--- config.mk ---
export PLATFORM = asap7
export DESIGN_NAME = dau_symbol_tx_buffer_flat
export DESIGN_NICKNAME = d
export VERILOG_FILES = /design/src/rtl/dau_symbol_tx_buffer_if.sv /design/src/rtl/dau_symbol_tx_buffer.sv /design/src/flat_wrapper.sv
export SDC_FILE = /design/constraint.sdc
export NUM_CORES = 1
export LEC_CHECK = 0
export ABC_AREA = 1
export BUFFER_PORTS_ARGS = -buffer_cell BUFx2_ASAP7_75t_R
export CORE_MARGIN = 1
export CORE_UTILIZATION = 36
export CORNER = BC
export DETAILED_ROUTE_END_ITERATION = 10
export PLACE_DENSITY_LB_ADDON = 0.1
export SYNTH_ARGS = -nofsm -noshare
export SYNTH_HDL_FRONTEND = slang
export SYNTH_SLANG_ARGS = --single-unit
--- constraint.sdc ---
# times in ps, capacitances in fF
create_clock -name i_clk -period 234 [get_ports i_clk]
set_input_delay 46.8 -clock i_clk [delete_from_list [all_inputs] [get_ports i_clk]]
set_output_delay 46.8 -clock i_clk [all_outputs]
set_load 1 [all_outputs]
--- src/rtl/dau_symbol_tx_buffer_if.sv ---
// Symbol-in / byte-out bus of the DAU symbol transmit buffer, plus the shared
// symbol encoding used by the formatter side.
`ifndef DAU_SYM_WIDTH
`define DAU_SYM_WIDTH 5
`endif
`ifndef DAU_SYM_MINUS
`define DAU_SYM_MINUS 5'h1A
`endif
`ifndef DAU_SYM_COMMA
`define DAU_SYM_COMMA 5'h1B
`endif
`ifndef DAU_SYM_INVALID
`define DAU_SYM_INVALID 5'h1F
`endif

interface dau_symbol_tx_buffer_if #(
   parameter int FIFO_DEPTH = 16
);
   localparam int LW = $clog2(FIFO_DEPTH) + 1;

   // Byte side: a byte moves on every cycle where o_tx_valid && i_tx_ready;
   // o_tx_data is only meaningful while o_tx_valid is high.
   logic [`DAU_SYM_WIDTH-1:0] i_symbol;
   logic                      i_symbol_valid;
   logic                      i_stream_done;
   logic [7:0]                o_tx_data;
   logic                      o_tx_valid;
   logic                      i_tx_ready;
   logic [LW-1:0]             o_level;
   logic                      o_overflow;
   logic                      i_clr_overflow;
   logic                      o_busy;
   logic [1:0]                o_eol_state;

   modport slave (
      input  i_symbol, i_symbol_valid, i_stream_done, i_tx_ready, i_clr_overflow,
      output o_tx_data, o_tx_valid, o_level, o_overflow, o_busy, o_eol_state
   );

   modport master (
      output i_symbol, i_symbol_valid, i_stream_done, i_tx_ready, i_clr_overflow,
      input  o_tx_data, o_tx_valid, o_level, o_overflow, o_busy, o_eol_state
   );
endinterface

--- src/rtl/dau_symbol_tx_buffer.sv ---
// Maps formatter symbols to ASCII, appends CR LF per result, and buffers the
// bytes in a first-word-fall-through FIFO toward the UART transmitter.
module dau_symbol_tx_buffer #(
   parameter int         FIFO_DEPTH = 16,
   parameter bit         EOL_EN     = 1'b1,
   parameter logic [7:0] SUB_CHAR   = 8'h3F
) (
   input logic                   i_clk,
   input logic                   i_rst_n,
   dau_symbol_tx_buffer_if.slave bus
);
   localparam int AW = $clog2(FIFO_DEPTH);
   localparam int LW = AW + 1;
   localparam int SW = `DAU_SYM_WIDTH;

   typedef enum logic [1:0] {
      EOL_IDLE = 2'd0,
      EOL_CR   = 2'd1,
      EOL_LF   = 2'd2,
      EOL_HOLD = 2'd3
   } eol_state_t;

   eol_state_t    state_q, state_d;
   logic [AW-1:0] wr_ptr_q, wr_ptr_d;
   logic [AW-1:0] rd_ptr_q, rd_ptr_d;
   logic [LW-1:0] level_q, level_d;
   logic          overflow_q, overflow_d;
   logic          done_q, done_d;
   logic [7:0]    mem_q [FIFO_DEPTH];

   logic       tx_valid;
   logic       pop;
   logic       space;
   logic       sym_push;
   logic       eol_push;
   logic       push;
   logic [7:0] sym_byte;
   logic [7:0] eol_byte;
   logic [7:0] push_byte;

   // Digits are encoded with all-ones upper bits and the value in the low nibble.
   always_comb begin
      sym_byte = SUB_CHAR;
      if ((&bus.i_symbol[SW-1:4]) && (bus.i_symbol[3:0] <= 4'd9)) begin
         sym_byte = 8'h30 + {4'h0, bus.i_symbol[3:0]};
      end else if (bus.i_symbol == `DAU_SYM_MINUS) begin
         sym_byte = 8'h2D;
      end else if (bus.i_symbol == `DAU_SYM_COMMA) begin
         sym_byte = 8'h2C;
      end
   end

   always_comb begin
      tx_valid   = (level_q != '0);
      pop        = tx_valid && bus.i_tx_ready;
      // A pop in the same cycle frees the slot even when full.
      space      = (level_q < LW'(FIFO_DEPTH)) || pop;
      sym_push   = bus.i_symbol_valid && space;
      done_d     = bus.i_stream_done;
      state_d    = state_q;
      eol_push   = 1'b0;
      eol_byte   = 8'h0D;

      case (state_q)
         EOL_IDLE: begin
            if (EOL_EN && bus.i_stream_done && !done_q) state_d = EOL_CR;
         end
         EOL_CR: begin
            if (!bus.i_symbol_valid && space) begin
               eol_push = 1'b1;
               state_d  = EOL_LF;
            end
         end
         EOL_LF: begin
            eol_byte = 8'h0A;
            if (!bus.i_symbol_valid && space) begin
               eol_push = 1'b1;
               state_d  = EOL_HOLD;
            end
         end
         EOL_HOLD: begin
            if (!bus.i_stream_done) state_d = EOL_IDLE;
         end
         default: state_d = EOL_IDLE;
      endcase

      push      = sym_push || eol_push;
      push_byte = bus.i_symbol_valid ? sym_byte : eol_byte;
      wr_ptr_d  = push ? AW'(wr_ptr_q + 1'b1) : wr_ptr_q;
      rd_ptr_d  = pop ? AW'(rd_ptr_q + 1'b1) : rd_ptr_q;
      level_d   = level_q + LW'(push) - LW'(pop);

      // A drop in the same cycle as a clear keeps the flag set.
      overflow_d = overflow_q;
      if (bus.i_clr_overflow) overflow_d = 1'b0;
      if (bus.i_symbol_valid && !space) overflow_d = 1'b1;
   end

   always_ff @(posedge i_clk or negedge i_rst_n) begin
      if (!i_rst_n) begin
         state_q    <= EOL_IDLE;
         wr_ptr_q   <= '0;
         rd_ptr_q   <= '0;
         level_q    <= '0;
         overflow_q <= 1'b0;
         done_q     <= 1'b0;
      end else begin
         state_q    <= state_d;
         wr_ptr_q   <= wr_ptr_d;
         rd_ptr_q   <= rd_ptr_d;
         level_q    <= level_d;
         overflow_q <= overflow_d;
         done_q     <= done_d;
      end
   end

   always_ff @(posedge i_clk) begin
      if (push) mem_q[wr_ptr_q] <= push_byte;
   end

   assign bus.o_tx_valid  = tx_valid;
   assign bus.o_tx_data   = tx_valid ? mem_q[rd_ptr_q] : 8'h00;
   assign bus.o_level     = level_q;
   assign bus.o_overflow  = overflow_q;
   assign bus.o_busy      = tx_valid || (state_q == EOL_CR) || (state_q == EOL_LF);
   assign bus.o_eol_state = state_q;
endmodule

--- src/flat_wrapper.sv ---
// flat-port wrapper written by rule: the top's interface ports become plain ports
module dau_symbol_tx_buffer_flat 
#(
   parameter int         FIFO_DEPTH = 16,
   parameter bit         EOL_EN     = 1'b1,
   parameter logic [7:0] SUB_CHAR   = 8'h3F
)
  (i_clk, i_rst_n, bus_i_symbol, bus_i_symbol_valid, bus_i_stream_done, bus_i_tx_ready, bus_i_clr_overflow, bus_o_tx_data, bus_o_tx_valid, bus_o_level, bus_o_overflow, bus_o_busy, bus_o_eol_state);
  dau_symbol_tx_buffer_if #(.FIFO_DEPTH(FIFO_DEPTH)) bus_i ();
  input logic i_clk;
  input logic i_rst_n;
  input wire logic [$bits(bus_i.i_symbol)-1:0] bus_i_symbol;
  input wire logic [$bits(bus_i.i_symbol_valid)-1:0] bus_i_symbol_valid;
  input wire logic [$bits(bus_i.i_stream_done)-1:0] bus_i_stream_done;
  input wire logic [$bits(bus_i.i_tx_ready)-1:0] bus_i_tx_ready;
  input wire logic [$bits(bus_i.i_clr_overflow)-1:0] bus_i_clr_overflow;
  output wire logic [$bits(bus_i.o_tx_data)-1:0] bus_o_tx_data;
  output wire logic [$bits(bus_i.o_tx_valid)-1:0] bus_o_tx_valid;
  output wire logic [$bits(bus_i.o_level)-1:0] bus_o_level;
  output wire logic [$bits(bus_i.o_overflow)-1:0] bus_o_overflow;
  output wire logic [$bits(bus_i.o_busy)-1:0] bus_o_busy;
  output wire logic [$bits(bus_i.o_eol_state)-1:0] bus_o_eol_state;
  assign bus_i.i_symbol = bus_i_symbol;
  assign bus_i.i_symbol_valid = bus_i_symbol_valid;
  assign bus_i.i_stream_done = bus_i_stream_done;
  assign bus_i.i_tx_ready = bus_i_tx_ready;
  assign bus_i.i_clr_overflow = bus_i_clr_overflow;
  assign bus_o_tx_data = bus_i.o_tx_data;
  assign bus_o_tx_valid = bus_i.o_tx_valid;
  assign bus_o_level = bus_i.o_level;
  assign bus_o_overflow = bus_i.o_overflow;
  assign bus_o_busy = bus_i.o_busy;
  assign bus_o_eol_state = bus_i.o_eol_state;
  dau_symbol_tx_buffer #(.FIFO_DEPTH(FIFO_DEPTH), .EOL_EN(EOL_EN), .SUB_CHAR(SUB_CHAR)) u_core (.i_clk(i_clk), .i_rst_n(i_rst_n), .bus(bus_i));
endmodule
==> results.tsv, run 1 <==
stage	metric	value	unit
run_status	status	complete, but fails checks	
run_status	violated checks	negative setup slack	
drt	Via density	6.48	
logic_synthesis	Yosys reg bits	113	
setup_path	CP Capture Type	primary output	
setup_path	CP Max Fanout	23	
timing	final worst slack	-47.3	ps
logic_synthesis	mapped cell area	89.6	um^2
grt	global-route wire length before repair	2880	um
timing	Slew headroom	0.714	
timing	worst slew pin tran	91.5	ps
drt	M4 routed WL	85	um
floorplan	Die X	17.8	um
power_and_ir_drop	PwrDens	52200	mW/mm^2
cells_and_area	share of layout cells above drive strength 1	0.304	
placed_design	Placer Congestion	0.539	
setup_path	Reg-to-Reg Start	u_core.bus.o_level[4]	
power_and_ir_drop	internal power	3.27	mW
timing	setup TNS	-273	ps
cts	CTS H-Tree Depth	4	
setup_path	critical path's top delay family	compound AO/OA/AOI/OAI gates	
timing	Fmax achieved	3560	MHz
logic_synthesis	Yosys top cell area share	0.313	
cts	Reg clk slew, reported paths	11	ps
worst_hold_path	HP Class	input port to asynchronous set/reset pin	
placed_design	port bufs	26	
timing	hold slack	3.43	ps
setup_path	FF-to-FF setup slack	11	ps
power_and_ir_drop	leakage	58.8	nW
cells_and_area	multi-input logic area	47.2	um^2
logic_synthesis	Ys Warns	1	
floorplan	core box area	246	um^2
timing	Final Max Tran Viols	0	
drt	wire length per cell	2.12	um
power_and_ir_drop	Clock power frac	0.172	
setup_path	R2R Path End	u_core.mem_q[0][0]	
floorplan	I/O pins	29	
cells_and_area	diodes inserted	0	
setup_path	worst reg2reg path depth	9	
setup_path	Worst Path Buf+Inv	3	
timing	number of endpoints failing setup at the final stage	7	
timing	final worst-path cycle share	1.20	
drt	top routing layer used	M5	
logic_synthesis	leading area contributor after synthesis	DFFHQNx1	
grt	largest net degree at the start of global routing	30	
timing	Tmin final	281	ps
cts	CTS tree	done	
logic_synthesis	count of different cell masters after synthesis	33	
grt	vias in the first global route	5490	
grt	all-layer global routing usage	0.0727	
timing	unrepaired setup endpoints after global routing	true	
cts	CTS Root Cell	BUFx4	
placed_design	placed wire-length estimate	1270	um
setup_path	Startpoint Class	flip-flop	
setup_path	worst path required time	187	ps
grt	total gr overflow	0	
logic_synthesis	most frequent cells after synthesis	DFFHQNx1 (96), OAI21x1 (96), NOR2x1 (84)	
cts	Clock Sinks	113	
floorplan	Die H	17.8	um
drt	final WL	1810	um
power_and_ir_drop	part of the power in registers	0.335	
cts	clock tree buffer depth	2	
cts	CTS Buf Count	17	
power_and_ir_drop	maximum vdd ir drop	14.1	mV
cells_and_area	flip-flop and latch area	34.4	um^2
setup_path	worst-path cell chain	BUFx6f > BUFx10 > AO21x1 > AO21x1 > AOI21x1 > OAI21x1 > AOI21x1 > BUFx2	
timing	Worst Clk Skew	3.81	ps
setup_path	crit path DAT	234	ps
drt	Final ANT Viol Nets	0	
drt	M3 routed WL	926	um
run	number of max-cap violations	0	
drt	detailed-route DRC error count	0	
cells_and_area	fillers	1269	
timing	final hold vios	0	
logic_synthesis	Post-synth top flop	DFFHQNx1	
drt	via count	5533	
cts	clock latency on the worst-skew pair	61	ps
logic_synthesis	syn_area_per_cell	0.134	um^2
power_and_ir_drop	Logic pwr share	0.493	
power_and_ir_drop	Switching Fraction	0.379	
logic_synthesis	synth top area cells	DFFHQNx1 (31%), OAI21x1 (13%), NOR2x1 (8.2%)	
floorplan	row count	58	
drt	iteration-0 DRC count of the detailed router	60	
setup_path	CP Class	flip-flop to primary output	
cells_and_area	nets	738	
setup_path	highest-delay cell along the critical path	DFFASRHQNx1	
drt	drt first pass iters	4	
floorplan	Starting Density	0.364	
setup_path	slowest stage delay, CP	42	ps
logic_synthesis	register area share after synthesis	0.384	
drt	M2 WL	779	um
logic_synthesis	asr flop ratio synth	0.150	
power_and_ir_drop	Net Sw Power	2.00	mW
logic_synthesis	Synth Instances	669	
cells_and_area	P&R area growth vs syn	12.7	%
floorplan	full die area	316	um^2
worst reg2reg max path, stage delays in order, from the launching register on:
cell and delay (ps):
DFFASRHQNx1 46, BUFx3 18, INVx4 7, NAND2x2 12, OAI21x1 20, OR3x1 28
BUFx6f 19, NOR2x2 33, INVx1 15, OAI21x1 11
kinds of logic (layout without fill, tap and decap cells):
group	count (synthesis)	count (layout)	share of synthesized area
xor gates and xnor gates	12	12	0.0215
AOI/OAI and AO/OA	245	245	0.293
other	2	19	0.000977
and+or+nand+nor	185	185	0.205
buffers and inverters	110	162	0.0910
adders and majority gates	2	2	0.00374
DFF	113	113	0.384
registers in the layout, indices dropped and copies added, names as in the netlist:
register	count
u_core.done_q	1
u_core.bus.o_eol_state	2
u_core.wr_ptr_q	4
u_core.bus.o_level	5
u_core.bus.o_overflow	1
u_core.mem_q	96
u_core.rd_ptr_q	4
worst max-delay path by stage:
| stage | startpoint | slack [ps] | cells after the start | endpoint |
|---|---|---|---|---|
| 2_1_floorplan | u_core.rd_ptr_q[0] | 18 | 8 | bus_o_tx_data[0] |
| 3_3_place_gp | u_core.rd_ptr_q[0] | 2 | 8 | bus_o_tx_data[5] |
| 3_5_place_dp | u_core.rd_ptr_q[0] | 4 | 8 | bus_o_tx_data[5] |
| 4_1_cts | u_core.rd_ptr_q[0] | -49 | 8 | bus_o_tx_data[0] |
| 5_1_grt | u_core.rd_ptr_q[0] | -58 | 9 | bus_o_tx_data[1] |
| 6_report | u_core.rd_ptr_q[0] | -47 | 8 | bus_o_tx_data[0] |
area by class of cell:
cell class,instances,share of cell area
repair buffers,70,0.0689
tie cells,19,0.00823
multi-input cells,444,0.467
clock buffers,28,0.0505
inverters,61,0.0289
well taps,116,0.0335
flip-flops and latches,113,0.341
clock inverters,3,0.00188
what timing repair did:
item / in CTS / in global routing
gates cloned: 4 / 0
pin swaps: 4 / 1
setup buffers: 7 / 0
setup endpoints to repair: 8 / 16
resized for setup: 23 / 4
endpoints found under the hold margin: 19 / 1
hold buffers: 4 / 1
cells in the final DEF (no fill, tap or decap), types with 2 or more instances in the layout:
cell type / n
XNOR2x2: 2
INVx4: 2
OR3x1: 2
TIELOx1: 2
AO21x2: 11
BUFx10: 18
NAND3x1: 2
INVx2: 6
XOR2x2: 10
AND2x2: 6
INVx3: 2
INVx1: 53
BUFx4f: 5
NOR2x2: 17
TIEHIx1: 17
BUFx6f: 9
NAND2x1: 54
OA21x2: 47
BUFx2: 30
BUFx3: 29
NAND2x2: 18
DFFASRHQNx1: 17
AND3x1: 2
BUFx12: 3
AND3x4: 2
OAI21x1: 96
BUFx12f: 2
NOR2x1: 81
DFFHQNx1: 96
AOI21x1: 36
AO21x1: 52
metal layers:
layer,GRT usage,vias up
M1,-,2257
M2,0.165,3100
M3,0.154,155
M4,0.0188,21
M5,0.0147,0
M6,0,0
M7,0,-
metrics by stage:
| step | power [mW] | utilization | setup slack [ps] | std cells | cell area (um^2) |
|---|---|---|---|---|---|
| floorplan | 3.92 | - | 18.3 | 686 | 90.3 |
| global placement | 4.25 | 0.379 | 1.60 | 807 | 93.3 |
| detailed placement | 4.26 | 0.379 | 3.69 | 807 | 93.3 |
| CTS | 5.30 | 0.410 | -49.2 | 853 | 101 |
| global route | 5.47 | 0.410 | -57.9 | 854 | 101 |
| finish | 5.27 | 0.410 | -47.3 | 854 | 101 |
power by group through the flow:
stage	clock network [mW]	registers [mW]	logic [mW]
5_1_grt	0.944	1.79	2.73
3_5_place_dp	0	1.79	2.47
4_1_cts	0.918	1.77	2.61
6_report	0.908	1.76	2.59
3_3_place_gp	0	1.79	2.46
2_1_floorplan	0	1.76	2.17
No activity file was read; power rests on OpenSTA's default activity.
==> inputs of run 2 (changes only) <==
--- a/config.mk
+++ b/config.mk
@@ -10,3 +10,3 @@
 export CORE_MARGIN = 1
-export CORE_UTILIZATION = 36
+export CORE_UTILIZATION = 50
 export CORNER = BC
==> constraint.sdc (replaced) <==
# times in ps, capacitances in fF
create_clock -name i_clk -period 234 [get_ports i_clk]
set_input_delay 23.4 -clock i_clk [delete_from_list [all_inputs] [get_ports i_clk]]
set_output_delay 23.4 -clock i_clk [all_outputs]
set_load 1 [all_outputs]
==> results.tsv, run 2 (synthesized netlist as in run 1, its figures left out) <==
stage	metric	value	unit	change
placed_design	Placed Cells	779		-3.5%
cells_and_area	most frequent cells in the layout	OAI21x1 (96), DFFHQNx1 (96), NOR2x1 (83), NAND2x1 (55)		
setup_path	CP Class	flip-flop to primary output		
timing	Worst Clk Skew	4.87	ps	+1.05 ps
drt	detailed-route DRC error count	0		unchanged
placed_design	Placer Congestion	0.543		+0.69%
setup_path	highest-delay cell along the critical path	DFFASRHQNx1		
cells_and_area	nets	745		+0.95%
timing	Tmin final	259	ps	-22.2 ps
timing	final worst-path cycle share	1.11		-0.0947
cells_and_area	Core Util, Final	0.573		+0.163
timing	Fmax achieved	3860	MHz	+8.6%
drt	wire length per cell	1.99	um	-6.4%
grt	total gr overflow	0		unchanged
cells_and_area	fillers	931		-27%
cts	CTS H-Tree Depth	4		unchanged
timing	worst slew pin tran	94.0	ps	+2.55 ps
run_status	violated checks	negative setup slack		
setup_path	worst-path cell chain	BUFx6f > BUFx6f > BUFx12f > AO21x1 > AO21x1 > AOI21x1 > OAI21x1 > AOI21x1 > BUFx3		
timing	hold slack	3.31	ps	-0.114 ps
power_and_ir_drop	leakage	59.3	nW	+0.94%
setup_path	Startpoint Class	flip-flop		
cts	clock tree buffer depth	2		unchanged
cts	clock latency on the worst-skew pair	63	ps	+2 ps
run	number of max-cap violations	0		unchanged
cells_and_area	diodes inserted	0		unchanged
floorplan	Die H	15.4	um	-13%
drt	Via density	6.68		+3.1%
floorplan	Die X	15.4	um	-13%
setup_path	slowest stage delay, CP	42	ps	about the same
timing	final hold vios	0		unchanged
setup_path	CP Max Fanout	15		-35%
worst_hold_path	HP Class	input port to flip-flop		
run_status	status	complete, but fails checks		
cells_and_area	Most flops, register	u_core.mem_q		
timing	final worst slack	-25.1	ps	+22.2 ps
timing	Final Max Tran Viols	0		unchanged
drt	drt first pass iters	3		-1
floorplan	I/O pins	29		unchanged
drt	iteration-0 DRC count of the detailed router	84		+40%
cells_and_area	non-filler instance count after layout	844		-1.2%
setup_path	Worst Path Buf+Inv	4		+1
power_and_ir_drop	PwrDens	52500	mW/mm^2	+0.55%
floorplan	core box area	176	um^2	-28%
grt	largest net degree at the start of global routing	34		+13%
setup_path	crit path DAT	236	ps	about the same
cts	Clock Sinks	113		unchanged
cts	Reg clk slew, reported paths	11	ps	about the same
timing	number of endpoints failing setup at the final stage	6		-1
grt	all-layer global routing usage	0.0922		+0.0196
placed_design	port bufs	26		unchanged
cts	CTS Buf Count	17		unchanged
grt	vias in the first global route	5343		-2.7%
cells_and_area	max reg flops	96		unchanged
setup_path	CP Capture Type	primary output		
cts	CTS Root Cell	BUFx4		
drt	via count	5637		+1.9%
drt	final WL	1680	um	-7.5%
setup_path	worst path required time	211	ps	+23 ps
power_and_ir_drop	maximum vdd ir drop	11.1	mV	-21%
drt	Final ANT Viol Nets	0		unchanged
timing	unrepaired setup endpoints after global routing	true		
cells_and_area	share of layout cells above drive strength 1	0.310		+0.00613
floorplan	Starting Density	0.508		+0.144
placed_design	placed wire-length estimate	1120	um	-12%
floorplan	full die area	237	um^2	-25%
setup_path	critical path's top delay family	compound AO/OA/AOI/OAI gates		
floorplan	row count	49		-16%
cts	CTS tree	done		
timing	Slew headroom	0.706		-0.00795
cells_and_area	P&R area growth vs syn	12.9	%	
placed_design	pre-CTS WS	-4.03	ps	-7.73 ps
grt	global-route wire length before repair	2670	um	-7.3%
==> run 2: cell types whose count changed in the layout (fill, tap and decap cells not counted), sizes merged <==
cell,before,now
BUF,98,104
INV,64,66
==> run 2: path summary, 6_finish.rpt <==
path / from / end / slack (ps) / depth (start not counted)
max in group asynchronous: i_rst_n / u_core.rd_ptr_q[1] / 200 / 5
min reg2reg: u_core.mem_q[8][2] / u_core.mem_q[8][2] / 34 / 1
min: bus_i_symbol_valid / u_core.mem_q[8][5] / 3 / 4
max reg2reg: u_core.bus.o_level[4] / u_core.mem_q[0][0] / 9 / 7
max: u_core.rd_ptr_q[0] / bus_o_tx_data[0] / -25 / 9
min in group asynchronous: i_rst_n / u_core.done_q / 13 / 5
==> run 2: tightest hold or removal path, delay by kind of cell <==
kind | cells | cell delay (ps)
AND/OR/NAND/NOR | 1 | 12
AO/OA/AOI/OAI | 1 | 5
buffers and inverters | 2 | 34
==> run 2: layer usage <==
layer | up-vias | GRT usage | routed length [um]
M2 | 3149 | 0.211 | 697
M5 | 0 | 0.0199 | 21
M1 | 2272 | - | -
M4 | 17 | 0.0280 | 108
M7 | - | 0 | 0
M3 | 199 | 0.189 | 850
M6 | 0 | 0 | 0
==> run 2: final cells by class <==
type | count | area, um^2 | share of cell area
clock inverters | 5 | 0.394 | 0.00389
inverters | 61 | 2.90 | 0.0287
repair buffers | 77 | 7.35 | 0.0726
well taps | 98 | 2.86 | 0.0283
multi-input cells | 444 | 47.0 | 0.465
tie cells | 19 | 0.831 | 0.00822
clock buffers | 27 | 5.39 | 0.0533
flip-flops and latches | 113 | 34.4 | 0.340
==> run 2: metrics by stage <==
| stage | setup TNS [ps] | instance area, um^2 | power [mW] |
|---|---|---|---|
| CTS | -198 | 99.2 | 5.25 |
| finish | -141 | 101 | 5.31 |
| detailed placement | -7.43 | 91.5 | 4.19 |
| global route | -205 | 101 | 5.49 |
| global placement | -0.0715 | 91.5 | 4.17 |
| floorplan | 0 | 90.3 | 3.92 |
==> run 2: report_power, final <==
| part | switching (mW) | internal, mW |
|---|---|---|
| Sequential | 0.319 | 1.44 |
| Clock | 0.324 | 0.651 |
| Combinational | 1.36 | 1.21 |
==> run 2: repair_timing <==
action                                 4_1_cts  5_1_grt
hold buffers                                11        3
setup buffers                                1       13
pin swaps                                    8       10
setup endpoints to repair                   10       25
cloned                                       4        1
gates resized for setup                     22       13
endpoints found under the hold margin       21        4
==> inputs of run 3 (changes only) <==
PLACE_DENSITY = 0.69   (was not set)
PLACE_DENSITY_LB_ADDON = not set   (was 0.1)
==> results.tsv, run 3 (synthesized netlist as in run 1, its figures left out) <==
stage	metric	value	unit	change
cells_and_area	P&R area growth vs syn	14.0	%	
grt	vias in the first global route	5348		+0.094%
grt	largest net degree at the start of global routing	26		-24%
drt	iteration-0 DRC count of the detailed router	93		+11%
floorplan	core box area	176	um^2	unchanged
setup_path	crit path DAT	242	ps	+6 ps
cells_and_area	max reg flops	96		unchanged
setup_path	CP Capture Type	primary output		
timing	Final Max Tran Viols	0		unchanged
grt	M4 GRT Util	0.0292		+0.00119
grt	routing usage on M3	0.188		-0.00131
run_status	violated checks	negative setup slack		
cts	CTS Buf Count	17		unchanged
drt	wire length per cell	2.03	um	+2.2%
grt	global-route wire length before repair	2720	um	+2.0%
timing	Slew headroom	0.707		+0.00118
placed_design	Post-Place Cell Area	91.7	um^2	+0.22%
drt	drt first pass iters	4		+1
drt	detailed-route DRC error count	0		unchanged
cells_and_area	most frequent cells in the layout	OAI21x1 (96), DFFHQNx1 (96), NOR2x1 (80), NAND2x1 (55)		
grt	routing usage on M2	0.219		+0.00876
cts	clock tree buffer depth	2		unchanged
drt	via count	5730		+1.6%
run_status	status	complete, but fails checks		
setup_path	worst path required time	211	ps	about the same
floorplan	full die area	237	um^2	unchanged
placed_design	Placer Congestion	0.545		+0.28%
setup_path	CP Class	flip-flop to primary output		
timing	final worst slack	-31.2	ps	-6.13 ps
timing	Tmin final	265	ps	+6.13 ps
cts	Reg clk slew, reported paths	12	ps	about the same
floorplan	Starting Density	0.508		unchanged
run	number of max-cap violations	0		unchanged
timing	unrepaired setup endpoints after global routing	true		
floorplan	I/O pins	29		unchanged
placed_design	placed wire-length estimate	1120	um	+0.19%
floorplan	Die H	15.4	um	unchanged
power_and_ir_drop	total power draw	5.40	mW	+1.8%
timing	Worst Clk Skew	4.08	ps	-0.791 ps
cts	CTS tree	done		
setup_path	CP Max Fanout	25		+10
timing	worst slew pin tran	93.6	ps	-0.379 ps
worst_hold_path	HP Class	input port to asynchronous set/reset pin		
setup_path	Reg-to-Reg Start	u_core.bus.o_level[4]		
placed_design	port bufs	26		unchanged
drt	final WL	1710	um	+2.1%
power_and_ir_drop	maximum vdd ir drop	10.7	mV	-3.8%
cts	clock latency on the worst-skew pair	61	ps	about the same
cells_and_area	diodes inserted	0		unchanged
grt	all-layer global routing usage	0.0929		+0.000631
cts	CTS H-Tree Depth	4		unchanged
power_and_ir_drop	PwrDens	52900	mW/mm^2	+0.81%
cells_and_area	Final Cell Area	102	um^2	+0.95%
timing	final hold vios	0		unchanged
drt	Final ANT Viol Nets	0		unchanged
floorplan	Die X	15.4	um	unchanged
cells_and_area	nets	744		-0.13%
timing	number of endpoints failing setup at the final stage	6		unchanged
cells_and_area	Most flops, register	u_core.mem_q		
drt	Via density	6.80		+1.8%
timing	Fmax achieved	3770	MHz	-2.3%
cts	CTS Root Cell	BUFx4		
cts	Clock Sinks	113		unchanged
setup_path	launch point of the worst path	u_core.rd_ptr_q[0]		
cells_and_area	share of layout cells above drive strength 1	0.311		+0.00176
grt	total gr overflow	0		unchanged
setup_path	Startpoint Class	flip-flop		
timing	final worst-path cycle share	1.13		+0.0262
power_and_ir_drop	leakage	60.4	nW	+1.9%
floorplan	row count	49		unchanged
grt	most used routing layer	M2		
[run 3: cell count changes in the layout (fill, tap and decap cells not counted), moves of 2 or more]
cell and change:
BUFx6f -2, INVx5 -2, BUFx12 +3, BUFx8 +3, BUFx2 -4, NOR2x2 +3, NOR2x1 -3
[run 3: critical path, stage by stage (launching register included)]
cell,delay (ps)
DFFASRHQNx1,42
BUFx6f,20
BUFx24,22
AO21x1,20
AO21x1,17
AOI21x1,10
OAI21x1,10
AOI21x1,13
BUFx3,17
[run 3: metal layers]
layer	wire (um)	share of wire
M4	143	0.084
M2	693	0.40
M3	857	0.50
M5	14	0.0082
M7	0	0
M6	2	0.0012
[run 3: metrics by stage]
| stage | util | instances | hold WS [ps] | setup slack [ps] | TNS, ps |
|---|---|---|---|---|---|
| 6_report | 0.579 | 843 | 2.34 | -31.2 | -168 |
| 2_1_floorplan | - | 686 | 6.50 | 19.8 | 0 |
| 5_1_grt | 0.579 | 843 | 1.63 | -31.7 | -185 |
| 3_3_place_gp | 0.520 | 778 | 26.5 | 11.2 | 0 |
| 4_1_cts | 0.569 | 828 | 1.64 | -22.3 | -131 |
| 3_5_place_dp | 0.520 | 778 | 26.8 | 8.27 | 0 |
[run 3: area by class of cell]
cell class | count | area, um^2
clock buffer | 28 | 5.74
clock inverter | 4 | 0.306
fill | 864 | 74.3
inverter | 61 | 2.92
multi-input combinational | 444 | 47.2
sequential | 113 | 34.4
tap | 98 | 2.86
tie | 19 | 0.831
timing repair buffer | 76 | 7.87
[run 3: path summary, 6_finish.rpt]
path                       cells past startpoint                    end  slack, ps
max                                            8       bus_o_tx_data[0]        -31
min                                            4          u_core.done_q          2
max reg2reg                                    8    u_core.mem_q[11][0]          7
min reg2reg                                    1     u_core.mem_q[0][1]         35
max in group asynchronous                      4     u_core.rd_ptr_q[1]        212
min in group i_clk                             4  u_core.bus.o_overflow          2
[run 3: report_power, final]
group / leakage [nW] / internal [mW] / switching (mW)
combinational: 38.1 / 1.24 / 1.38
sequential: 16.6 / 1.44 / 0.325
clock: 5.68 / 0.693 / 0.320
[run 3: what timing repair did]
item / in CTS / in global routing
gates resized for setup: 19 / 5
hold endpoints to repair: 21 / 0
setup buffers: 4 / 15
setup endpoints to repair: 7 / 14
pin swaps: 1 / 6
cloned: 3 / 0
hold buffers: 11 / 0
